The PDK used here is IHP SG13G2 with a modified .lib file: the timing, capacitance and power values were changed, while the .lef, .gds and wire RC files are unchanged. All results below are for the modified .lib, and differ from what the original PDK gives.

**config.mk**
```make
export PLATFORM = ihp-sg13g2
export DESIGN_NAME = parity_rx
export DESIGN_NICKNAME = d
export VERILOG_FILES = /design/src/rtl/parity_rx.sv
export SDC_FILE = /design/constraint.sdc
export NUM_CORES = 1
export LEC_CHECK = 0
export BUFFER_PORTS_ARGS = -buffer_cell sg13g2_buf_4
export CAP_MARGIN = 40
export CORE_MARGIN = 17
export CORE_UTILIZATION = 55
export CTS_CLUSTER_DIAMETER = 200
export DETAILED_ROUTE_END_ITERATION = 10
export LIB_FILES = /design/modified/sg13g2_stdcell_typ_1p20V_25C.lib
export MAX_ROUTING_LAYER = Metal4
export PLACE_DENSITY = 0.8
export SLEW_MARGIN = 5
export SYNTH_ARGS = -nofsm -noshare
export SYNTH_HDL_FRONTEND = slang
export SYNTH_SLANG_ARGS = --single-unit
```
**constraint.sdc**
```tcl
create_clock -name clk -period 1.9 [get_ports clk]
set_clock_uncertainty 0.05 [all_clocks]
set_input_delay 0.19 -clock clk [delete_from_list [all_inputs] [get_ports clk]]
set_output_delay 0.19 -clock clk [all_outputs]
set_load 0.01 [all_outputs]
```
**src/rtl/parity_rx.sv**
```systemverilog
// Serial frame receiver: start, 8 data bits LSB first, parity, stop.
// Optional error counter output enabled by defining PARITY_RX_ERR_COUNT_EN.
module parity_rx (
  input  logic       clk,
  input  logic       clr_n,
  input  logic       enable,
  input  logic       sdata,
  input  logic       odd_sel,
  output logic [7:0] data,
  output logic       valid,
  output logic       par_err,
  output logic       frame_err,
  output logic       busy
`ifdef PARITY_RX_ERR_COUNT_EN
  ,
  output logic [7:0] err_cnt
`endif
);

  typedef enum logic [1:0] {
    IDLE,
    DATA,
    PARITY,
    STOP
  } state_t;

  state_t     state_q;
  state_t     state_d;
  logic [2:0] cnt_q;
  logic [7:0] sr_q;
  logic       odd_q;
  logic       perr_q;
  logic       start;
  logic       shift;
  logic       par_smp;
  logic       stop_smp;

  // State register
  always_ff @(posedge clk or negedge clr_n) begin
    if (!clr_n) state_q <= IDLE;
    else        state_q <= state_d;
  end

  // Next state and per-edge strobes; nothing moves without enable
  always_comb begin
    state_d  = state_q;
    start    = 1'b0;
    shift    = 1'b0;
    par_smp  = 1'b0;
    stop_smp = 1'b0;
    if (enable) begin
      unique case (state_q)
        IDLE: begin
          if (!sdata) begin
            state_d = DATA;
            start   = 1'b1;
          end
        end
        DATA: begin
          shift = 1'b1;
          if (cnt_q == 3'd7) state_d = PARITY;
        end
        PARITY: begin
          par_smp = 1'b1;
          state_d = STOP;
        end
        STOP: begin
          stop_smp = 1'b1;
          state_d  = IDLE;
        end
        default: state_d = IDLE;
      endcase
    end
  end

  // Shift register, bit counter, captured mode and parity result
  always_ff @(posedge clk or negedge clr_n) begin
    if (!clr_n) begin
      cnt_q  <= 3'd0;
      sr_q   <= 8'h00;
      odd_q  <= 1'b0;
      perr_q <= 1'b0;
    end else begin
      if (start) begin
        cnt_q <= 3'd0;
        odd_q <= odd_sel;
      end
      if (shift) begin
        sr_q  <= {sdata, sr_q[7:1]};
        cnt_q <= cnt_q + 3'd1;
      end
      if (par_smp) perr_q <= (^sr_q) ^ sdata ^ odd_q;
    end
  end

  // Frame results, updated only on the stop-bit edge
  always_ff @(posedge clk or negedge clr_n) begin
    if (!clr_n) begin
      data      <= 8'h00;
      valid     <= 1'b0;
      par_err   <= 1'b0;
      frame_err <= 1'b0;
    end else begin
      valid <= stop_smp;
      if (stop_smp) begin
        data      <= sr_q;
        par_err   <= perr_q;
        frame_err <= ~sdata;
      end
    end
  end

  assign busy = (state_q != IDLE);

`ifdef PARITY_RX_ERR_COUNT_EN
  // Saturating count of frames delivered with any error flag
  always_ff @(posedge clk or negedge clr_n) begin
    if (!clr_n) err_cnt <= 8'h00;
    else if (stop_smp && (perr_q || !sdata) && err_cnt != 8'hFF)
      err_cnt <= err_cnt + 8'd1;
  end
`endif

endmodule

```
**ihp-sg13g2_excerpts/config.mk**
```make
# From ihp-sg13g2/config.mk (excerpt)
# The design's config.mk overrides what is set with ?=.
export DONT_USE_CELLS += \
sg13g2_lgcp_1 \
sg13g2_sighold \
sg13g2_slgcp_1 \
sg13g2_dfrbp_2
export IO_PLACER_V ?= Metal2
export IO_PLACER_H ?= Metal3
export MIN_ROUTING_LAYER    ?= Metal2
export MAX_ROUTING_LAYER    ?= Metal5
```
**ihp-sg13g2_excerpts/tech.lef**
```lef
# From ihp-sg13g2/lef/sg13g2_tech.lef (excerpt)
LAYER Metal2
  TYPE ROUTING ;
  DIRECTION VERTICAL ;
  PITCH 0.48 ;
  WIDTH 0.20 ;
END Metal2
LAYER Metal3
  TYPE ROUTING ;
  DIRECTION HORIZONTAL ;
  PITCH 0.42 ;
  WIDTH 0.20 ;
END Metal3
LAYER Metal4
  TYPE ROUTING ;
  DIRECTION VERTICAL ;
  PITCH 0.48 ;
  WIDTH 0.20 ;
END Metal4
LAYER Metal5
  TYPE ROUTING ;
  DIRECTION HORIZONTAL ;
  PITCH 0.42 ;
  WIDTH 0.20 ;
END Metal5
# From ihp-sg13g2/lef/sg13g2_stdcell.lef (excerpt)
SITE CoreSite
  CLASS CORE ;
  SIZE 0.48 BY 3.78 ;
END CoreSite
```
**ihp-sg13g2_excerpts/setRC.tcl**
```tcl
# From ihp-sg13g2/setRC.tcl (excerpt)
# kohm/um and pF/um, for estimates until the routed wires are extracted.
set_layer_rc -layer Metal2 -resistance 2.53519E-03 -capacitance 1.69121E-04
set_layer_rc -layer Metal3 -resistance 1.54329E-03 -capacitance 1.82832E-04
set_layer_rc -layer Metal4 -resistance 6.31424E-04 -capacitance 1.66454E-04
set_layer_rc -layer Metal5 -resistance 6.84051E-04 -capacitance 8.57431E-05
set_wire_rc -signal -resistance 2.07259E-03 -capacitance 1.73072E-04
set_wire_rc -clock -resistance 2.48603E-03 -capacitance 1.44812E-04
```
**ihp-sg13g2_excerpts/modified/cells.lib**
```liberty
/* modified .lib: these are not the original PDK's values */
/* An excerpt, not the whole library; the values are the modified ones that the flow read. It holds,
   for a selection of cell families, the type with the most total area after synthesis of the first
   run. Some cells of the worst setup path after synthesis of the first run are included. Some of
   that path's arcs have their delay table, with only the index points near the path's slews and
   loads. Of an arc's conditions, only those that set its delay on the path are kept. The other
   tables are samples, cut to their first index points. Other cells, attributes and tables are
   omitted. */
/* /design/modified/sg13g2_stdcell_typ_1p20V_25C.lib (modified) */
library (sg13g2_stdcell_typ_1p20V_25C) {
  delay_model : table_lookup;
  capacitive_load_unit (1,pf);
  leakage_power_unit : "1pW";
  time_unit : "1ns";
  voltage_unit : "1V";
  nom_voltage : 1.2;
  power_lut_template (POWER_7x7ds1) {
    variable_1 : input_transition_time;
    variable_2 : total_output_net_capacitance;
  }
  lu_table_template (TIMING_DELAY_7x7ds1) {
    variable_1 : input_net_transition;
    variable_2 : total_output_net_capacitance;
  }
  power_lut_template (passive_POWER_7x1ds1) {
    variable_1 : input_transition_time;
  }
  cell (sg13g2_a22oi_1) {
    area : 10.8486;
    cell_leakage_power : 108.315;
    pin (Y) {
      direction : "output";
      function : "!((A1*A2)+(B1*B2))";
      timing () {
        related_pin : "A1";
        timing_sense : negative_unate;
        timing_type : combinational;
        cell_rise (TIMING_DELAY_7x7ds1) {
          index_1 ("0.0186, 0.0966");
          index_2 ("0.001, 0.0234");
          values ( \
            "0.10058, 0.345123", \
            "0.152572, 0.407072" \
          );
        }
      }
    }
    pin (A1) {
      direction : "input";
      capacitance : 0.00282429;
      rise_capacitance : 0.00280332;
      fall_capacitance : 0.00284525;
    }
    pin (A2) {
      direction : "input";
      capacitance : 0.00281708;
      rise_capacitance : 0.00286382;
      fall_capacitance : 0.00277034;
    }
    pin (B1) {
      direction : "input";
      capacitance : 0.00276446;
      rise_capacitance : 0.0028893;
      fall_capacitance : 0.00263964;
    }
    pin (B2) {
      direction : "input";
      capacitance : 0.002744;
      rise_capacitance : 0.0028017;
      fall_capacitance : 0.00268632;
    }
  }
  cell (sg13g2_and2_1) {
    area : 9.072;
    cell_leakage_power : 162.38;
    pin (X) {
      direction : "output";
      function : "(A*B)";
      timing () {
        related_pin : "B";
        timing_sense : positive_unate;
        timing_type : combinational;
        cell_rise (TIMING_DELAY_7x7ds1) {
          index_1 ("0.0186, 0.0966, 0.174");
          index_2 ("0.001, 0.0234");
          values ( \
            "0.126139, 0.248678", \
            "0.181172, 0.305117", \
            "0.218691, 0.344768" \
          );
        }
      }
    }
    pin (A) {
      direction : "input";
      capacitance : 0.00269511;
      rise_capacitance : 0.00269703;
      fall_capacitance : 0.00269318;
    }
    pin (B) {
      direction : "input";
      capacitance : 0.00268829;
      rise_capacitance : 0.00274487;
      fall_capacitance : 0.0026317;
    }
  }
  cell (sg13g2_buf_16) {
    area : 45.36;
    cell_leakage_power : 1149.87;
    pin (X) {
      direction : "output";
      function : "A";
      timing () {
        related_pin : "A";
        timing_sense : positive_unate;
        timing_type : combinational;
        cell_rise (TIMING_DELAY_7x7ds1) {
          index_1 ("0.0186, 0.0966");
          index_2 ("0.001, 0.3744");
          values ( \
            "0.0660441, 0.153332", \
            "0.11046, 0.199156" \
          );
        }
      }
    }
    pin (A) {
      direction : "input";
      capacitance : 0.0144924;
      rise_capacitance : 0.0147354;
      fall_capacitance : 0.0142494;
    }
  }
  cell (sg13g2_dfrbpq_1) {
    area : 48.9888;
    cell_leakage_power : 459.464;
    pin (Q) {
      direction : "output";
      function : "IQ";
      timing () {
        related_pin : "CLK";
        timing_sense : non_unate;
        timing_type : rising_edge;
        cell_rise (TIMING_DELAY_7x7ds1) {
          index_1 ("0.0186, 0.0966");
          index_2 ("0.001, 0.0234");
          values ( \
            "0.19539, 0.276945", \
            "0.242354, 0.324627" \
          );
        }
      }
    }
    pin (CLK) {
      direction : "input";
      capacitance : 0.00207726;
      rise_capacitance : 0.00222701;
      fall_capacitance : 0.00190255;
      internal_power () {
        rise_power (passive_POWER_7x1ds1) {
          index_1 ("0.0186, 0.0966, 0.174");
          values ( \
            "0.00817463, 0.00788877, 0.00790831" \
          );
        }
      }
    }
    pin (D) {
      direction : "input";
      capacitance : 0.00106471;
      rise_capacitance : 0.00105715;
      fall_capacitance : 0.00107229;
    }
    pin (RESET_B) {
      direction : "input";
      capacitance : 0.00381499;
      rise_capacitance : 0.00382244;
      fall_capacitance : 0.00380879;
    }
    ff (IQ,IQN) {
      clear : "RESET_B'";
      clocked_on : "CLK";
      next_state : "D";
    }
  }
  cell (sg13g2_inv_1) {
    area : 5.4432;
    cell_leakage_power : 39.062;
    pin (Y) {
      direction : "output";
      function : "!(A)";
      timing () {
        related_pin : "A";
        timing_sense : negative_unate;
        timing_type : combinational;
        cell_rise (TIMING_DELAY_7x7ds1) {
          index_1 ("0.0186, 0.0966");
          index_2 ("0.001, 0.0234");
          values ( \
            "0.0294075, 0.121403", \
            "0.0569618, 0.182152" \
          );
        }
      }
    }
    pin (A) {
      direction : "input";
      capacitance : 0.00260938;
      rise_capacitance : 0.00265647;
      fall_capacitance : 0.0025623;
    }
  }
  cell (sg13g2_mux2_1) {
    area : 18.144;
    cell_leakage_power : 167.511;
    pin (X) {
      direction : "output";
      function : "(!S*A0)+(S*A1)";
      timing () {
        related_pin : "A0";
        timing_sense : positive_unate;
        timing_type : combinational;
        cell_rise (TIMING_DELAY_7x7ds1) {
          index_1 ("0.0186, 0.0966");
          index_2 ("0.001, 0.0234");
          values ( \
            "0.0800954, 0.151691", \
            "0.1161, 0.188033" \
          );
        }
      }
      internal_power () {
        related_pin : "S";
        rise_power (POWER_7x7ds1) {
          index_1 ("0.0186, 0.0966, 0.174");
          index_2 ("0.001, 0.0234, 0.039");
          values ( \
            "0.0109829, 0.0114434, 0.0114767", \
            "0.0108724, 0.0113095, 0.0113802", \
            "0.0108346, 0.0111861, 0.0112607" \
          );
        }
      }
    }
    pin (A0) {
      direction : "input";
      capacitance : 0.00280836;
      rise_capacitance : 0.00285124;
      fall_capacitance : 0.00276546;
    }
    pin (A1) {
      direction : "input";
      capacitance : 0.00291346;
      rise_capacitance : 0.00295617;
      fall_capacitance : 0.00287074;
    }
    pin (S) {
      direction : "input";
      capacitance : 0.00510081;
      rise_capacitance : 0.00514756;
      fall_capacitance : 0.00505407;
    }
  }
  cell (sg13g2_nand2_1) {
    area : 7.2576;
    cell_leakage_power : 67.4338;
    pin (Y) {
      direction : "output";
      function : "!(A*B)";
      timing () {
        related_pin : "B";
        timing_sense : negative_unate;
        timing_type : combinational;
        cell_rise (TIMING_DELAY_7x7ds1) {
          index_1 ("0.0186, 0.0966, 0.174");
          index_2 ("0.001, 0.0234");
          values ( \
            "0.034158, 0.116406", \
            "0.0673852, 0.17218", \
            "0.0850599, 0.216849" \
          );
        }
      }
    }
    pin (A) {
      direction : "input";
      capacitance : 0.00253962;
      rise_capacitance : 0.00257632;
      fall_capacitance : 0.00250291;
    }
    pin (B) {
      direction : "input";
      capacitance : 0.00262075;
      rise_capacitance : 0.00272451;
      fall_capacitance : 0.00251698;
    }
  }
  cell (sg13g2_nor2b_2) {
    area : 12.7008;
    cell_leakage_power : 227.792;
    pin (Y) {
      direction : "output";
      function : "!(A+!B_N)";
      timing () {
        related_pin : "A";
        timing_sense : negative_unate;
        timing_type : combinational;
        cell_rise (TIMING_DELAY_7x7ds1) {
          index_1 ("0.0186, 0.0966");
          index_2 ("0.001, 0.0468, 0.078");
          values ( \
            "0.0479262, 0.260392, 0.401064", \
            "0.0800363, 0.315499, 0.456389" \
          );
        }
      }
    }
    pin (A) {
      direction : "input";
      capacitance : 0.0048209;
      rise_capacitance : 0.00495378;
      fall_capacitance : 0.00468803;
    }
    pin (B_N) {
      direction : "input";
      capacitance : 0.0022784;
      rise_capacitance : 0.00231627;
      fall_capacitance : 0.00224053;
    }
  }
  cell (sg13g2_o21ai_1) {
    area : 9.072;
    cell_leakage_power : 108.91;
    pin (Y) {
      direction : "output";
      function : "!((A1+A2)*B1)";
      timing () {
        related_pin : "B1";
        timing_sense : negative_unate;
        timing_type : combinational;
        when : "(!A1 * A2)";
        cell_fall (TIMING_DELAY_7x7ds1) {
          index_1 ("0.0186, 0.0966");
          index_2 ("0.001, 0.0234, 0.039");
          values ( \
            "0.0534319, 0.219487, 0.331949", \
            "0.0898077, 0.288584, 0.402738" \
          );
        }
      }
    }
    pin (A1) {
      direction : "input";
      capacitance : 0.00320297;
      rise_capacitance : 0.00329097;
      fall_capacitance : 0.00311497;
    }
    pin (A2) {
      direction : "input";
      capacitance : 0.00317357;
      rise_capacitance : 0.00335116;
      fall_capacitance : 0.00299598;
    }
    pin (B1) {
      direction : "input";
      capacitance : 0.00304915;
      rise_capacitance : 0.00313464;
      fall_capacitance : 0.00296366;
    }
  }
  cell (sg13g2_or2_1) {
    area : 9.072;
    cell_leakage_power : 75.8307;
    pin (X) {
      direction : "output";
      function : "(A+B)";
      timing () {
        related_pin : "A";
        timing_sense : positive_unate;
        timing_type : combinational;
        cell_rise (TIMING_DELAY_7x7ds1) {
          index_1 ("0.0186, 0.0966");
          index_2 ("0.001, 0.0234");
          values ( \
            "0.0800407, 0.173724", \
            "0.132813, 0.22724" \
          );
        }
      }
    }
    pin (A) {
      direction : "input";
      capacitance : 0.00212313;
      rise_capacitance : 0.002115;
      fall_capacitance : 0.00213124;
    }
    pin (B) {
      direction : "input";
      capacitance : 0.00197552;
      rise_capacitance : 0.00202011;
      fall_capacitance : 0.00193093;
    }
  }
  cell (sg13g2_xnor2_1) {
    area : 14.5152;
    cell_leakage_power : 251.249;
    pin (Y) {
      direction : "output";
      function : "!(A^B)";
      timing () {
        related_pin : "A";
        timing_sense : non_unate;
        timing_type : combinational;
        cell_rise (TIMING_DELAY_7x7ds1) {
          index_1 ("0.0186, 0.0966, 0.174");
          index_2 ("0.001, 0.0234");
          values ( \
            "0.0533082, 0.182687", \
            "0.080299, 0.214211", \
            "0.0970663, 0.24144" \
          );
        }
      }
      internal_power () {
        related_pin : "B";
        rise_power (POWER_7x7ds1) {
          index_1 ("0.0186, 0.0966");
          index_2 ("0.001, 0.0234, 0.039");
          values ( \
            "0.00747738, 0.0074463, 0.00727666", \
            "0.00716042, 0.00730861, 0.0072726" \
          );
        }
      }
    }
    pin (A) {
      direction : "input";
      capacitance : 0.00455365;
      rise_capacitance : 0.00458053;
      fall_capacitance : 0.00452677;
    }
    pin (B) {
      direction : "input";
      capacitance : 0.00412153;
      rise_capacitance : 0.00413878;
      fall_capacitance : 0.00410428;
    }
  }
}
```
(results with the modified .lib)
== The excerpt's cells in the synthesized netlist of the first run ==
Cells by type
  dfrbpq_1: number 26, area 1273.7 um^2
  mux2_1: number 17, area 308.4 um^2
  xnor2_1: number 9, area 130.6 um^2
  o21ai_1: number 11, area 99.8 um^2
  nand2_1: number 7, area 50.8 um^2
  buf_16: number 1, area 45.4 um^2
  inv_1: number 7, area 38.1 um^2
  a22oi_1: number 2, area 21.7 um^2
  and2_1: number 2, area 18.1 um^2
  nor2b_2: number 1, area 12.7 um^2
  or2_1: number 1, area 9.1 um^2
  types not in the excerpt (7): number 10, area 114.3 um^2
  all cells: number 94, area 2122.8 um^2

== Worst setup path after synthesis of the first run, arc by arc ==
Ideal clock, no wire load.
Launch
  path kind: register -> register
  clock arrival at the launching flip-flop: 0.0000 ns
Arc by arc
  dfrbpq_1: timing arc CLK->Q, edges rise->rise, slew at the input 0.0000 ns, fanout 5, output load 0.0156 pF, cell delay 0.2373 ns
  and2_1: timing arc B->X, edges rise->rise, slew at the input 0.0916 ns, fanout 3, output load 0.0088 pF, cell delay 0.2209 ns
  and2_1: timing arc B->X, edges rise->rise, slew at the input 0.0895 ns, fanout 2, output load 0.0061 pF, cell delay 0.2044 ns
  o21ai_1: timing arc A2->Y, edges rise->fall, slew at the input 0.0709 ns, fanout 1, output load 0.0025 pF, cell delay 0.1082 ns
  nand2_1: timing arc B->Y, edges fall->rise, slew at the input 0.0635 ns, fanout 1, output load 0.0031 pF, cell delay 0.0624 ns
  o21ai_1: timing arc B1->Y, edges rise->fall, slew at the input 0.0455 ns, fanout 1, output load 0.0011 pF, cell delay 0.0665 ns
End of the path
  arrival: 0.8997 ns
  required time: 1.6868 ns
  slack: 0.7871 ns

(results with the modified .lib)
==> results of run 1 <==
==> cells in the final DEF (no fill, tap or decap), drive strengths merged <==
cell type / instances
and2: 2
inv: 7
xnor2: 9
nand3: 3
dfrbpq: 26
nor4: 1
nand2: 8
nand2b: 2
a22oi: 2
o21ai: 11
or2: 1
mux2: 17
buf: 29
nor2b: 1
==> cells by family after synthesis <==
family	count (synthesis)	synth area share
buffers and inverters	11	0.0615
AO/OA/AOI/OAI	13	0.0572
multiplexers	17	0.145
flip-flops	26	0.600
XOR/XNOR	9	0.0615
AND/OR/NAND/NOR	18	0.0744
==> report_power, final <==
part,switching [mW],internal (mW),total [mW]
clock network,0.0897,0.0549,0.145
registers,0.117,0.784,0.901
logic,0.218,0.343,0.561
==> registers in the layout, summed over array words and instances, names as in the netlist <==
register   flops
cnt_q          3
data           8
frame_err      1
odd_q          1
par_err        1
perr_q         1
sr_q           8
state_q        2
valid          1
==> routing by layer <==
metal | share of wire | vias up | track usage
Metal3 | 0.48 | 18 | 0.0783
Metal1 | - | 386 | -
Metal4 | 0.038 | 0 | 0
Metal2 | 0.48 | 317 | 0.120
Metal5 | 0 | - | -
==> final timing paths <==
kind / to / slack (ns) / cells past startpoint
min in group asynchronous: sr_q[1] / 0.15 / 1
hold / removal: odd_q / 0.12 / 2
hold reg to reg: data[5] / 0.34 / 1
setup / recovery: data[6] / 0.40 / 3
max in group asynchronous: data[6] / 1.15 / 3
setup reg to reg: data[6] / 0.40 / 3
==> through the flow <==
| step | cell area [µm²] | utilization |
|---|---|---|
| floorplan | 2120 | - |
| global placement | 2310 | 0.662 |
| detailed placement | 2310 | 0.662 |
| CTS | 2370 | 0.680 |
| global route | 2370 | 0.680 |
| finish | 2370 | 0.680 |
==> layout make-up <==
cell class	count	area, µm²
Timing Repair Buffer	22	276
Clock buffer	7	63.5
Multi-Input combinational cell	57	719
Fill cell	152	1110
Inverter	7	38.1
Sequential cell	26	1270
==> results.sh, run 1 <==
export IMPL_status="finished, final reports clean"
export IMPL_crit_chain="nand3_1, buf_1, mux2_1"
export IMPL_tightest_slew_ns=0.457
export IMPL_hold_viol=0
export IMPL_start_util=0.609
export IMPL_clk_pin_slew_ns=0.08
export IMPL_area_growth_pct=11.6
export IMPL_ir_drop_uv=7220
export IMPL_cap_violations=0
export IMPL_syn_mean_instance_area_um2=22.6
export IMPL_total_power_mw=1.61
export IMPL_worstSetupEndpointType="flip-flop"
export IMPL_numPlacedInstances=112
export IMPL_synth_cell_types=18
export IMPL_cts_sinks=26
export IMPL_place_ws_ns=0.449
export IMPL_critical_path_class="flip-flop to flip-flop"
export IMPL_timing_fmax_mhz=667
export IMPL_power_leakage_nw=69.1
export IMPL_metal4_length_um=106
export IMPL_rows=15
export IMPL_final_max_slew_viol_count=0
export IMPL_tns_ns=0
export IMPL_gp_congestion=0.583
export IMPL_clock_latency_ns=0.23
export IMPL_dp_hpwl_um=2190
export IMPL_cp_required_ns=1.93
export IMPL_numCtsBuffers=5
export IMPL_cts_resized=0
export IMPL_clock_root_buffer="buf_2"
export IMPL_setup_ws_ns=0.401
export IMPL_grt_use_total=0.0674
export IMPL_synth_nets=99
export IMPL_drt_iter0_drc=46
export IMPL_start_kind="flip-flop"
export IMPL_dr_wl_metal3_um=1340
export IMPL_routed_wl_um=2800
export IMPL_min_delay_start="odd_sel"
export IMPL_layoutNonFillerInstCount=119
export IMPL_cts_tree="built"
export IMPL_placeableCoreArea_um2=3480
export IMPL_drt_first_pass_iters=4
export IMPL_grt_max_degree=9
export IMPL_ys_top_cells_by_count="26 x dfrbpq_1, 17 x mux2_1, 11 x o21ai_1"
export IMPL_clockBufferDepth=2
export IMPL_port_buffers=16
export IMPL_die_h_um=96.1
export IMPL_vias=721
export IMPL_ys_top_cells_by_area="dfrbpq_1 60%, mux2_1 15%, xnor2_1 6.2%, o21ai_1 4.7%, nand2_1 2.4%"
export IMPL_timing_final_crit_share=0.789
export IMPL_antenna_cells=0
export IMPL_cts_setup_buffers=0
export IMPL_drv_fanout=0
export IMPL_die_area_um2=9240
export IMPL_synth_top_cell_area_share=0.600
export IMPL_setup_viol=0
export IMPL_synth_area_um2=2120
export IMPL_r2r_start="state_q[1]"
export IMPL_path_buf_inv=1
export IMPL_routedLengthmetal2_um=1350
export IMPL_path_delay_family="simple AND/OR/NAND/NOR gates"
export IMPL_synth_main_ff_cell="dfrbpq_1"
export IMPL_startpoint="state_q[1]"
export IMPL_fin_hold_ws_ns=0.118
export IMPL_drive_gt1_frac=0.210
export IMPL_min_path_type="input port to flip-flop"
export IMPL_syn_inst=94
export IMPL_rsz0062_at_grt="no"
export IMPL_min_period_ns=1.50
export IMPL_grt_pass1_wl_um=4780
export IMPL_cpPeakStageDelay_ns=0.47
export IMPL_seq_area_frac_synth=0.600
export IMPL_wl_per_cell_um=23.5
export IMPL_ctsHoldBuffers=0
export IMPL_antenna_found_initial=0
export IMPL_post_route_drc_count=0
export IMPL_slew_headroom=0.818
export IMPL_antenna_left=0
export IMPL_grt_overflow_total=0
export IMPL_critPathArrivalTime_ns=1.53
export IMPL_power_density_nw_per_um2=678
export IMPL_ys_warn_count=1
export IMPL_slowest_stage="nand3_1"
export IMPL_synth_most_common_cell="dfrbpq_1"
export IMPL_die_w_um=96.1
export IMPL_nets=124
export IMPL_grt_pass1_vias=787
export IMPL_nWellTaps=0
export IMPL_via_per_inst=6.06
export IMPL_io_pins=17
export IMPL_synth_seq_cells=26
export IMPL_h_tree_depth=2
export IMPL_yosysTopAreaCell="dfrbpq_1"
export IMPL_crit_fanout=8
Note: power is estimated with default switching activity, not from simulation.
==> run 2, diff against run 1 <==
==> constraint.sdc (replaced) <==
create_clock -name clk -period 1.45 [get_ports clk]
set_clock_uncertainty 0.05 [all_clocks]
set_input_delay 0.145 -clock clk [delete_from_list [all_inputs] [get_ports clk]]
set_output_delay 0.145 -clock clk [all_outputs]
set_load 0.01 [all_outputs]
(results with the modified .lib)
==> run 2 against run 1 <==
Flip-flop and latch count did not move. Combinational power increased by 29%. Non-clock buffer count is 2 higher. Cell count is 1.7% higher. Wire length rose by 0.43%. Critical path depth grew 1. Register-to-register slack lost 0.24 ns. Utilization rose by 0.47 points. Critical endpoint is now sr_q[5]. Count of clock-buffer cells in the layout did not move. Total power up 31%. Via count shrank 4.7%. Global-route usage shrank 0.13 points.
==> results.sh, run 2 (synthesized netlist as in run 1, its figures left out) <==
export IMPL_status="finished, final reports clean"
export IMPL_slowest_stage="dfrbpq_1"
export IMPL_drt_iter0_drc=19
export IMPL_rows=15
export IMPL_ctsHoldBuffers=0
export IMPL_tightest_slew_ns=0.312
export IMPL_drv_fanout=0
export IMPL_grt_pass1_vias=779
export IMPL_critPathArrivalTime_ns=1.33
export IMPL_critical_path_class="flip-flop to flip-flop"
export IMPL_place_area_um2=2320
export IMPL_min_period_ns=1.29
export IMPL_place_ws_ns=0.202
export IMPL_grtUsagemetal3=0.0779
export IMPL_min_path_type="input port to async pin"
export IMPL_port_buffers=16
export IMPL_final_cell_mix="26 x dfrbpq_1, 17 x mux2_1, 16 x buf_4"
export IMPL_grt_overflow_total=0
export IMPL_timing_final_crit_share=0.891
export IMPL_die_h_um=96.1
export IMPL_crit_chain="nor2b_2, nand2_1, buf_2, mux2_1"
export IMPL_via_per_inst=5.68
export IMPL_hold_viol=0
export IMPL_tns_ns=0
export IMPL_routed_wl_um=2810
export IMPL_h_tree_depth=2
export IMPL_start_kind="flip-flop"
export IMPL_antenna_left=0
export IMPL_r2r_start="state_q[1]"
export IMPL_timing_fmax_mhz=774
export IMPL_grt_max_degree=9
export IMPL_ir_drop_uv=5990
export IMPL_power_leakage_nw=67.6
export IMPL_rsz0062_at_grt="no"
export IMPL_grt_use_total=0.0661
export IMPL_setup_viol=0
export IMPL_drive_gt1_frac=0.215
export IMPL_io_pins=17
export IMPL_final_max_slew_viol_count=0
export IMPL_vias=687
export IMPL_numCtsBuffers=5
export IMPL_startpoint="state_q[1]"
export IMPL_dp_hpwl_um=2190
export IMPL_antenna_found_initial=0
export IMPL_slew_headroom=0.876
export IMPL_nets=126
export IMPL_drt_first_pass_iters=4
export IMPL_area_growth_pct=12.4
export IMPL_power_density_nw_per_um2=882
export IMPL_antenna_cells=0
export IMPL_worstSetupEndpointType="flip-flop"
export IMPL_placeableCoreArea_um2=3480
export IMPL_cts_setup_buffers=0
export IMPL_cp_required_ns=1.48
export IMPL_cts_tree="built"
export IMPL_total_power_mw=2.10
export IMPL_clock_latency_ns=0.22
export IMPL_cpPeakStageDelay_ns=0.33
export IMPL_numPlacedInstances=114
export IMPL_mostFrequentLayoutCell="dfrbpq_1"
export IMPL_grt_pass1_wl_um=4660
export IMPL_nWellTaps=0
export IMPL_cts_resized=0
export IMPL_reg_largest_list="data (8), sr_q (8), cnt_q (3)"
export IMPL_clk_pin_slew_ns=0.08
export IMPL_grtUsagemetal4=0
export IMPL_clockBufferDepth=2
export IMPL_cts_sinks=26
export IMPL_clock_root_buffer="buf_2"
export IMPL_setup_ws_ns=0.159
export IMPL_layoutNonFillerInstCount=121
export IMPL_die_area_um2=9240
export IMPL_gp_congestion=0.602
export IMPL_post_route_drc_count=0
export IMPL_start_util=0.609
export IMPL_cap_violations=0
export IMPL_die_w_um=96.1
export IMPL_r2r_cells=4
export IMPL_top_usage_layer="Metal2"
export IMPL_grtUsagemetal2=0.116
export IMPL_wl_per_cell_um=23.2
export IMPL_crit_fanout=8
export IMPL_stdcell_area_um2=2390
## run 2: cell types whose count changed in the layout (fill, tap and decap cells not counted)
cell   change
buf_1      +1
buf_2      +1
## run 2: layout make-up
type	instances	area, µm²
multi-input cells	57	719
fillers	156	1100
flip-flops and latches	26	1270
clock buffers	7	63.5
repair buffers	24	292
inverters	7	38.1
## run 2: worst max-delay path, delay by kind of cell, from the launching register on
family | cells | cell delay (ns)
simple gates | 2 | 0.41
flops | 1 | 0.33
mux | 1 | 0.15
buf+inv | 1 | 0.21
## run 2: power by group
| group | switching (mW) | internal (mW) |
|---|---|---|
| Combinational | 0.274 | 0.451 |
| Sequential | 0.159 | 1.03 |
| Clock | 0.121 | 0.0720 |
## run 2: metrics by stage
stage / utilization / hold slack, ns
2_1_floorplan: - / 0.216
3_3_place_gp: 0.667 / 0.313
3_5_place_dp: 0.667 / 0.320
4_1_cts: 0.685 / 0.0751
5_1_grt: 0.685 / 0.0491
6_report: 0.685 / 0.0766
## run 2: path summary, 6_finish.rpt
kind | to | slack [ns]
worst min register to register | par_err | 0.34
min in group clk | odd_q | 0.08
worst max-delay path | sr_q[5] | 0.16
max in group asynchronous | cnt_q[1] | 0.95
worst max register to register | sr_q[5] | 0.16
worst min-delay path | sr_q[2] | 0.08
## run 2: metal layers
metal,wire [µm],vias to the layer above
Metal5,0,-
Metal4,19,0
Metal3,1330,4
Metal2,1460,294
Metal1,-,389
==> run 3, diff against run 2 <==
--- a/config.mk
+++ b/config.mk
@@ -8,12 +8,12 @@
 export BUFFER_PORTS_ARGS = -buffer_cell sg13g2_buf_4
 export CAP_MARGIN = 40
 export CORE_MARGIN = 17
-export CORE_UTILIZATION = 55
+export CORE_UTILIZATION = 45
 export CTS_CLUSTER_DIAMETER = 200
 export DETAILED_ROUTE_END_ITERATION = 10
 export LIB_FILES = /design/modified/sg13g2_stdcell_typ_1p20V_25C.lib
 export MAX_ROUTING_LAYER = Metal4
-export PLACE_DENSITY = 0.8
+export PLACE_DENSITY = 0.68
 export SLEW_MARGIN = 5
 export SYNTH_ARGS = -nofsm -noshare
 export SYNTH_HDL_FRONTEND = slang
==> constraint.sdc (replaced) <==
create_clock -name clk -period 1.45 [get_ports clk]
set_clock_uncertainty 0.05 [all_clocks]
set_input_delay 0.145 -clock clk [delete_from_list [all_inputs] [get_ports clk]]
set_output_delay 0.145 -clock clk [all_outputs]
set_load 0.1 [all_outputs]
(results with the modified .lib)
==> run 3 against run 2 <==
Setup slack got worse by 0.020 ns. Die area increased by 14%. Via count increased by 2.3%. Register-to-register slack got worse by 0.02 ns. Sequential share of layout area increased by 0.20 points. Count of clock-buffer cells in the layout unchanged. Largest power group unchanged. Global-route usage decreased by 0.86 points. Wire length decreased by 4.1%. Clock power about the same. Total power increased by 18%. Critical path depth unchanged. Cell count decreased by 0.83%.
==> results.sh, run 3 (synthesized netlist as in run 1, its figures left out) <==
export IMPL_status="finished, final reports clean"
export IMPL_grt_pass1_vias=758
export IMPL_tns_ns=0
export IMPL_slew_headroom=0.847
export IMPL_setup_ws_ns=0.138
export IMPL_h_tree_depth=2
export IMPL_grt_overflow_total=0
export IMPL_final_max_slew_viol_count=0
export IMPL_setup_viol=0
export IMPL_switching_power_mw=0.935
export IMPL_start_util=0.485
export IMPL_swShare=0.375
export IMPL_crit_fanout=8
export IMPL_via_per_inst=5.86
export IMPL_p_clk_frac=0.078
export IMPL_fin_hold_ws_ns=0.0669
export IMPL_power_frac_seq=0.473
export IMPL_clk_pin_slew_ns=0.07
export IMPL_total_power_mw=2.49
export IMPL_timing_fmax_mhz=762
export IMPL_critPathArrivalTime_ns=1.36
export IMPL_drv_fanout=0
export IMPL_combinationalPowerShare=0.449
export IMPL_io_pins=17
export IMPL_stdcell_area_um2=2380
export IMPL_antenna_cells=0
export IMPL_clock_root_buffer="buf_2"
export IMPL_cts_resized=0
export IMPL_fin_util=0.543
export IMPL_worstSetupEndpointType="flip-flop"
export IMPL_gp_congestion=0.577
export IMPL_p_int_mw=1.56
export IMPL_rsz0062_at_grt="no"
export IMPL_min_path_type="input port to flip-flop"
export IMPL_cp_required_ns=1.49
export IMPL_dp_hpwl_um=2060
export IMPL_antenna_found_initial=0
export IMPL_routed_wl_um=2690
export IMPL_antenna_left=0
export IMPL_nets=125
export IMPL_start_kind="flip-flop"
export IMPL_die_area_um2=10500
export IMPL_clockBufferDepth=2
export IMPL_post_route_drc_count=0
export IMPL_area_growth_pct=12.0
export IMPL_power_density_nw_per_um2=1050
export IMPL_wl_per_cell_um=22.4
export IMPL_timing_final_crit_share=0.905
export IMPL_clock_latency_ns=0.24
export IMPL_critical_path_class="flip-flop to flip-flop"
export IMPL_drt_iter0_drc=57
export IMPL_cap_violations=0
export IMPL_layoutNonFillerInstCount=120
export IMPL_min_period_ns=1.31
export IMPL_place_ws_ns=0.167
export IMPL_place_area_um2=2310
export IMPL_tightest_slew_ns=0.383
export IMPL_grt_pass1_wl_um=4650
export IMPL_cts_setup_buffers=0
export IMPL_cts_tree="built"
export IMPL_drive_gt1_frac=0.208
export IMPL_cts_sinks=26
export IMPL_nWellTaps=0
export IMPL_hold_viol=0
export IMPL_numPlacedInstances=113
export IMPL_vias=703
export IMPL_final_cell_mix="26 x dfrbpq_1, 17 x mux2_1, 16 x buf_4"
export IMPL_ir_drop_uv=9290
export IMPL_mostFrequentLayoutCell="dfrbpq_1"
export IMPL_placeableCoreArea_um2=4380
export IMPL_numCtsBuffers=5
export IMPL_reg_largest_list="data (8), sr_q (8), cnt_q (3)"
export IMPL_grt_use_total=0.0576
export IMPL_die_w_um=103
export IMPL_drt_first_pass_iters=3
export IMPL_grt_max_degree=9
export IMPL_die_h_um=103
export IMPL_ctsHoldBuffers=0
export IMPL_power_leakage_nw=110
export IMPL_port_buffers=16
export IMPL_rows=17
==> run 3: final timing paths <==
check / from / to / slack, ns / cells past startpoint
max: state_q[1] / sr_q[1] / 0.14 / 4
min: odd_sel / odd_q / 0.07 / 2
max reg2reg: state_q[1] / sr_q[1] / 0.14 / 4
min reg2reg: data[1] / data[1] / 0.34 / 1
max in group asynchronous: clr_n / valid / 0.97 / 2
min in group asynchronous: clr_n / sr_q[5] / 0.09 / 1
==> run 3: power groups by stage <==
stage	Combinational [mW]	Sequential (mW)	Clock [mW]
global placement	1.13	1.19	0
CTS	1.14	1.18	0.200
floorplan	0.629	1.52	0
global route	1.22	1.21	0.231
detailed placement	1.13	1.20	0
finish	1.12	1.18	0.194
==> run 3: worst max-delay path, stage by stage, from the launching register on <==
cell      delay, ns
dfrbpq_1       0.32
nor2b_2        0.18
nand2_1        0.21
buf_1          0.24
mux2_1         0.17
==> run 3: cell type report <==
cell class / instances / area (µm²)
fill: 235 / 2000
sequential: 26 / 1270
multi-input combinational: 57 / 719
timing repair buffer: 23 / 283
clock buffer: 7 / 63.5
inverter: 7 / 38.1
==> run 3: metal layers <==
| layer | GRT usage | vias to the layer above | routed length (µm) |
|---|---|---|---|
| Metal5 | - | - | 0 |
| Metal3 | 0.0675 | 6 | 1330 |
| Metal2 | 0.102 | 312 | 1340 |
| Metal1 | - | 385 | - |
| Metal4 | 0 | 0 | 17 |
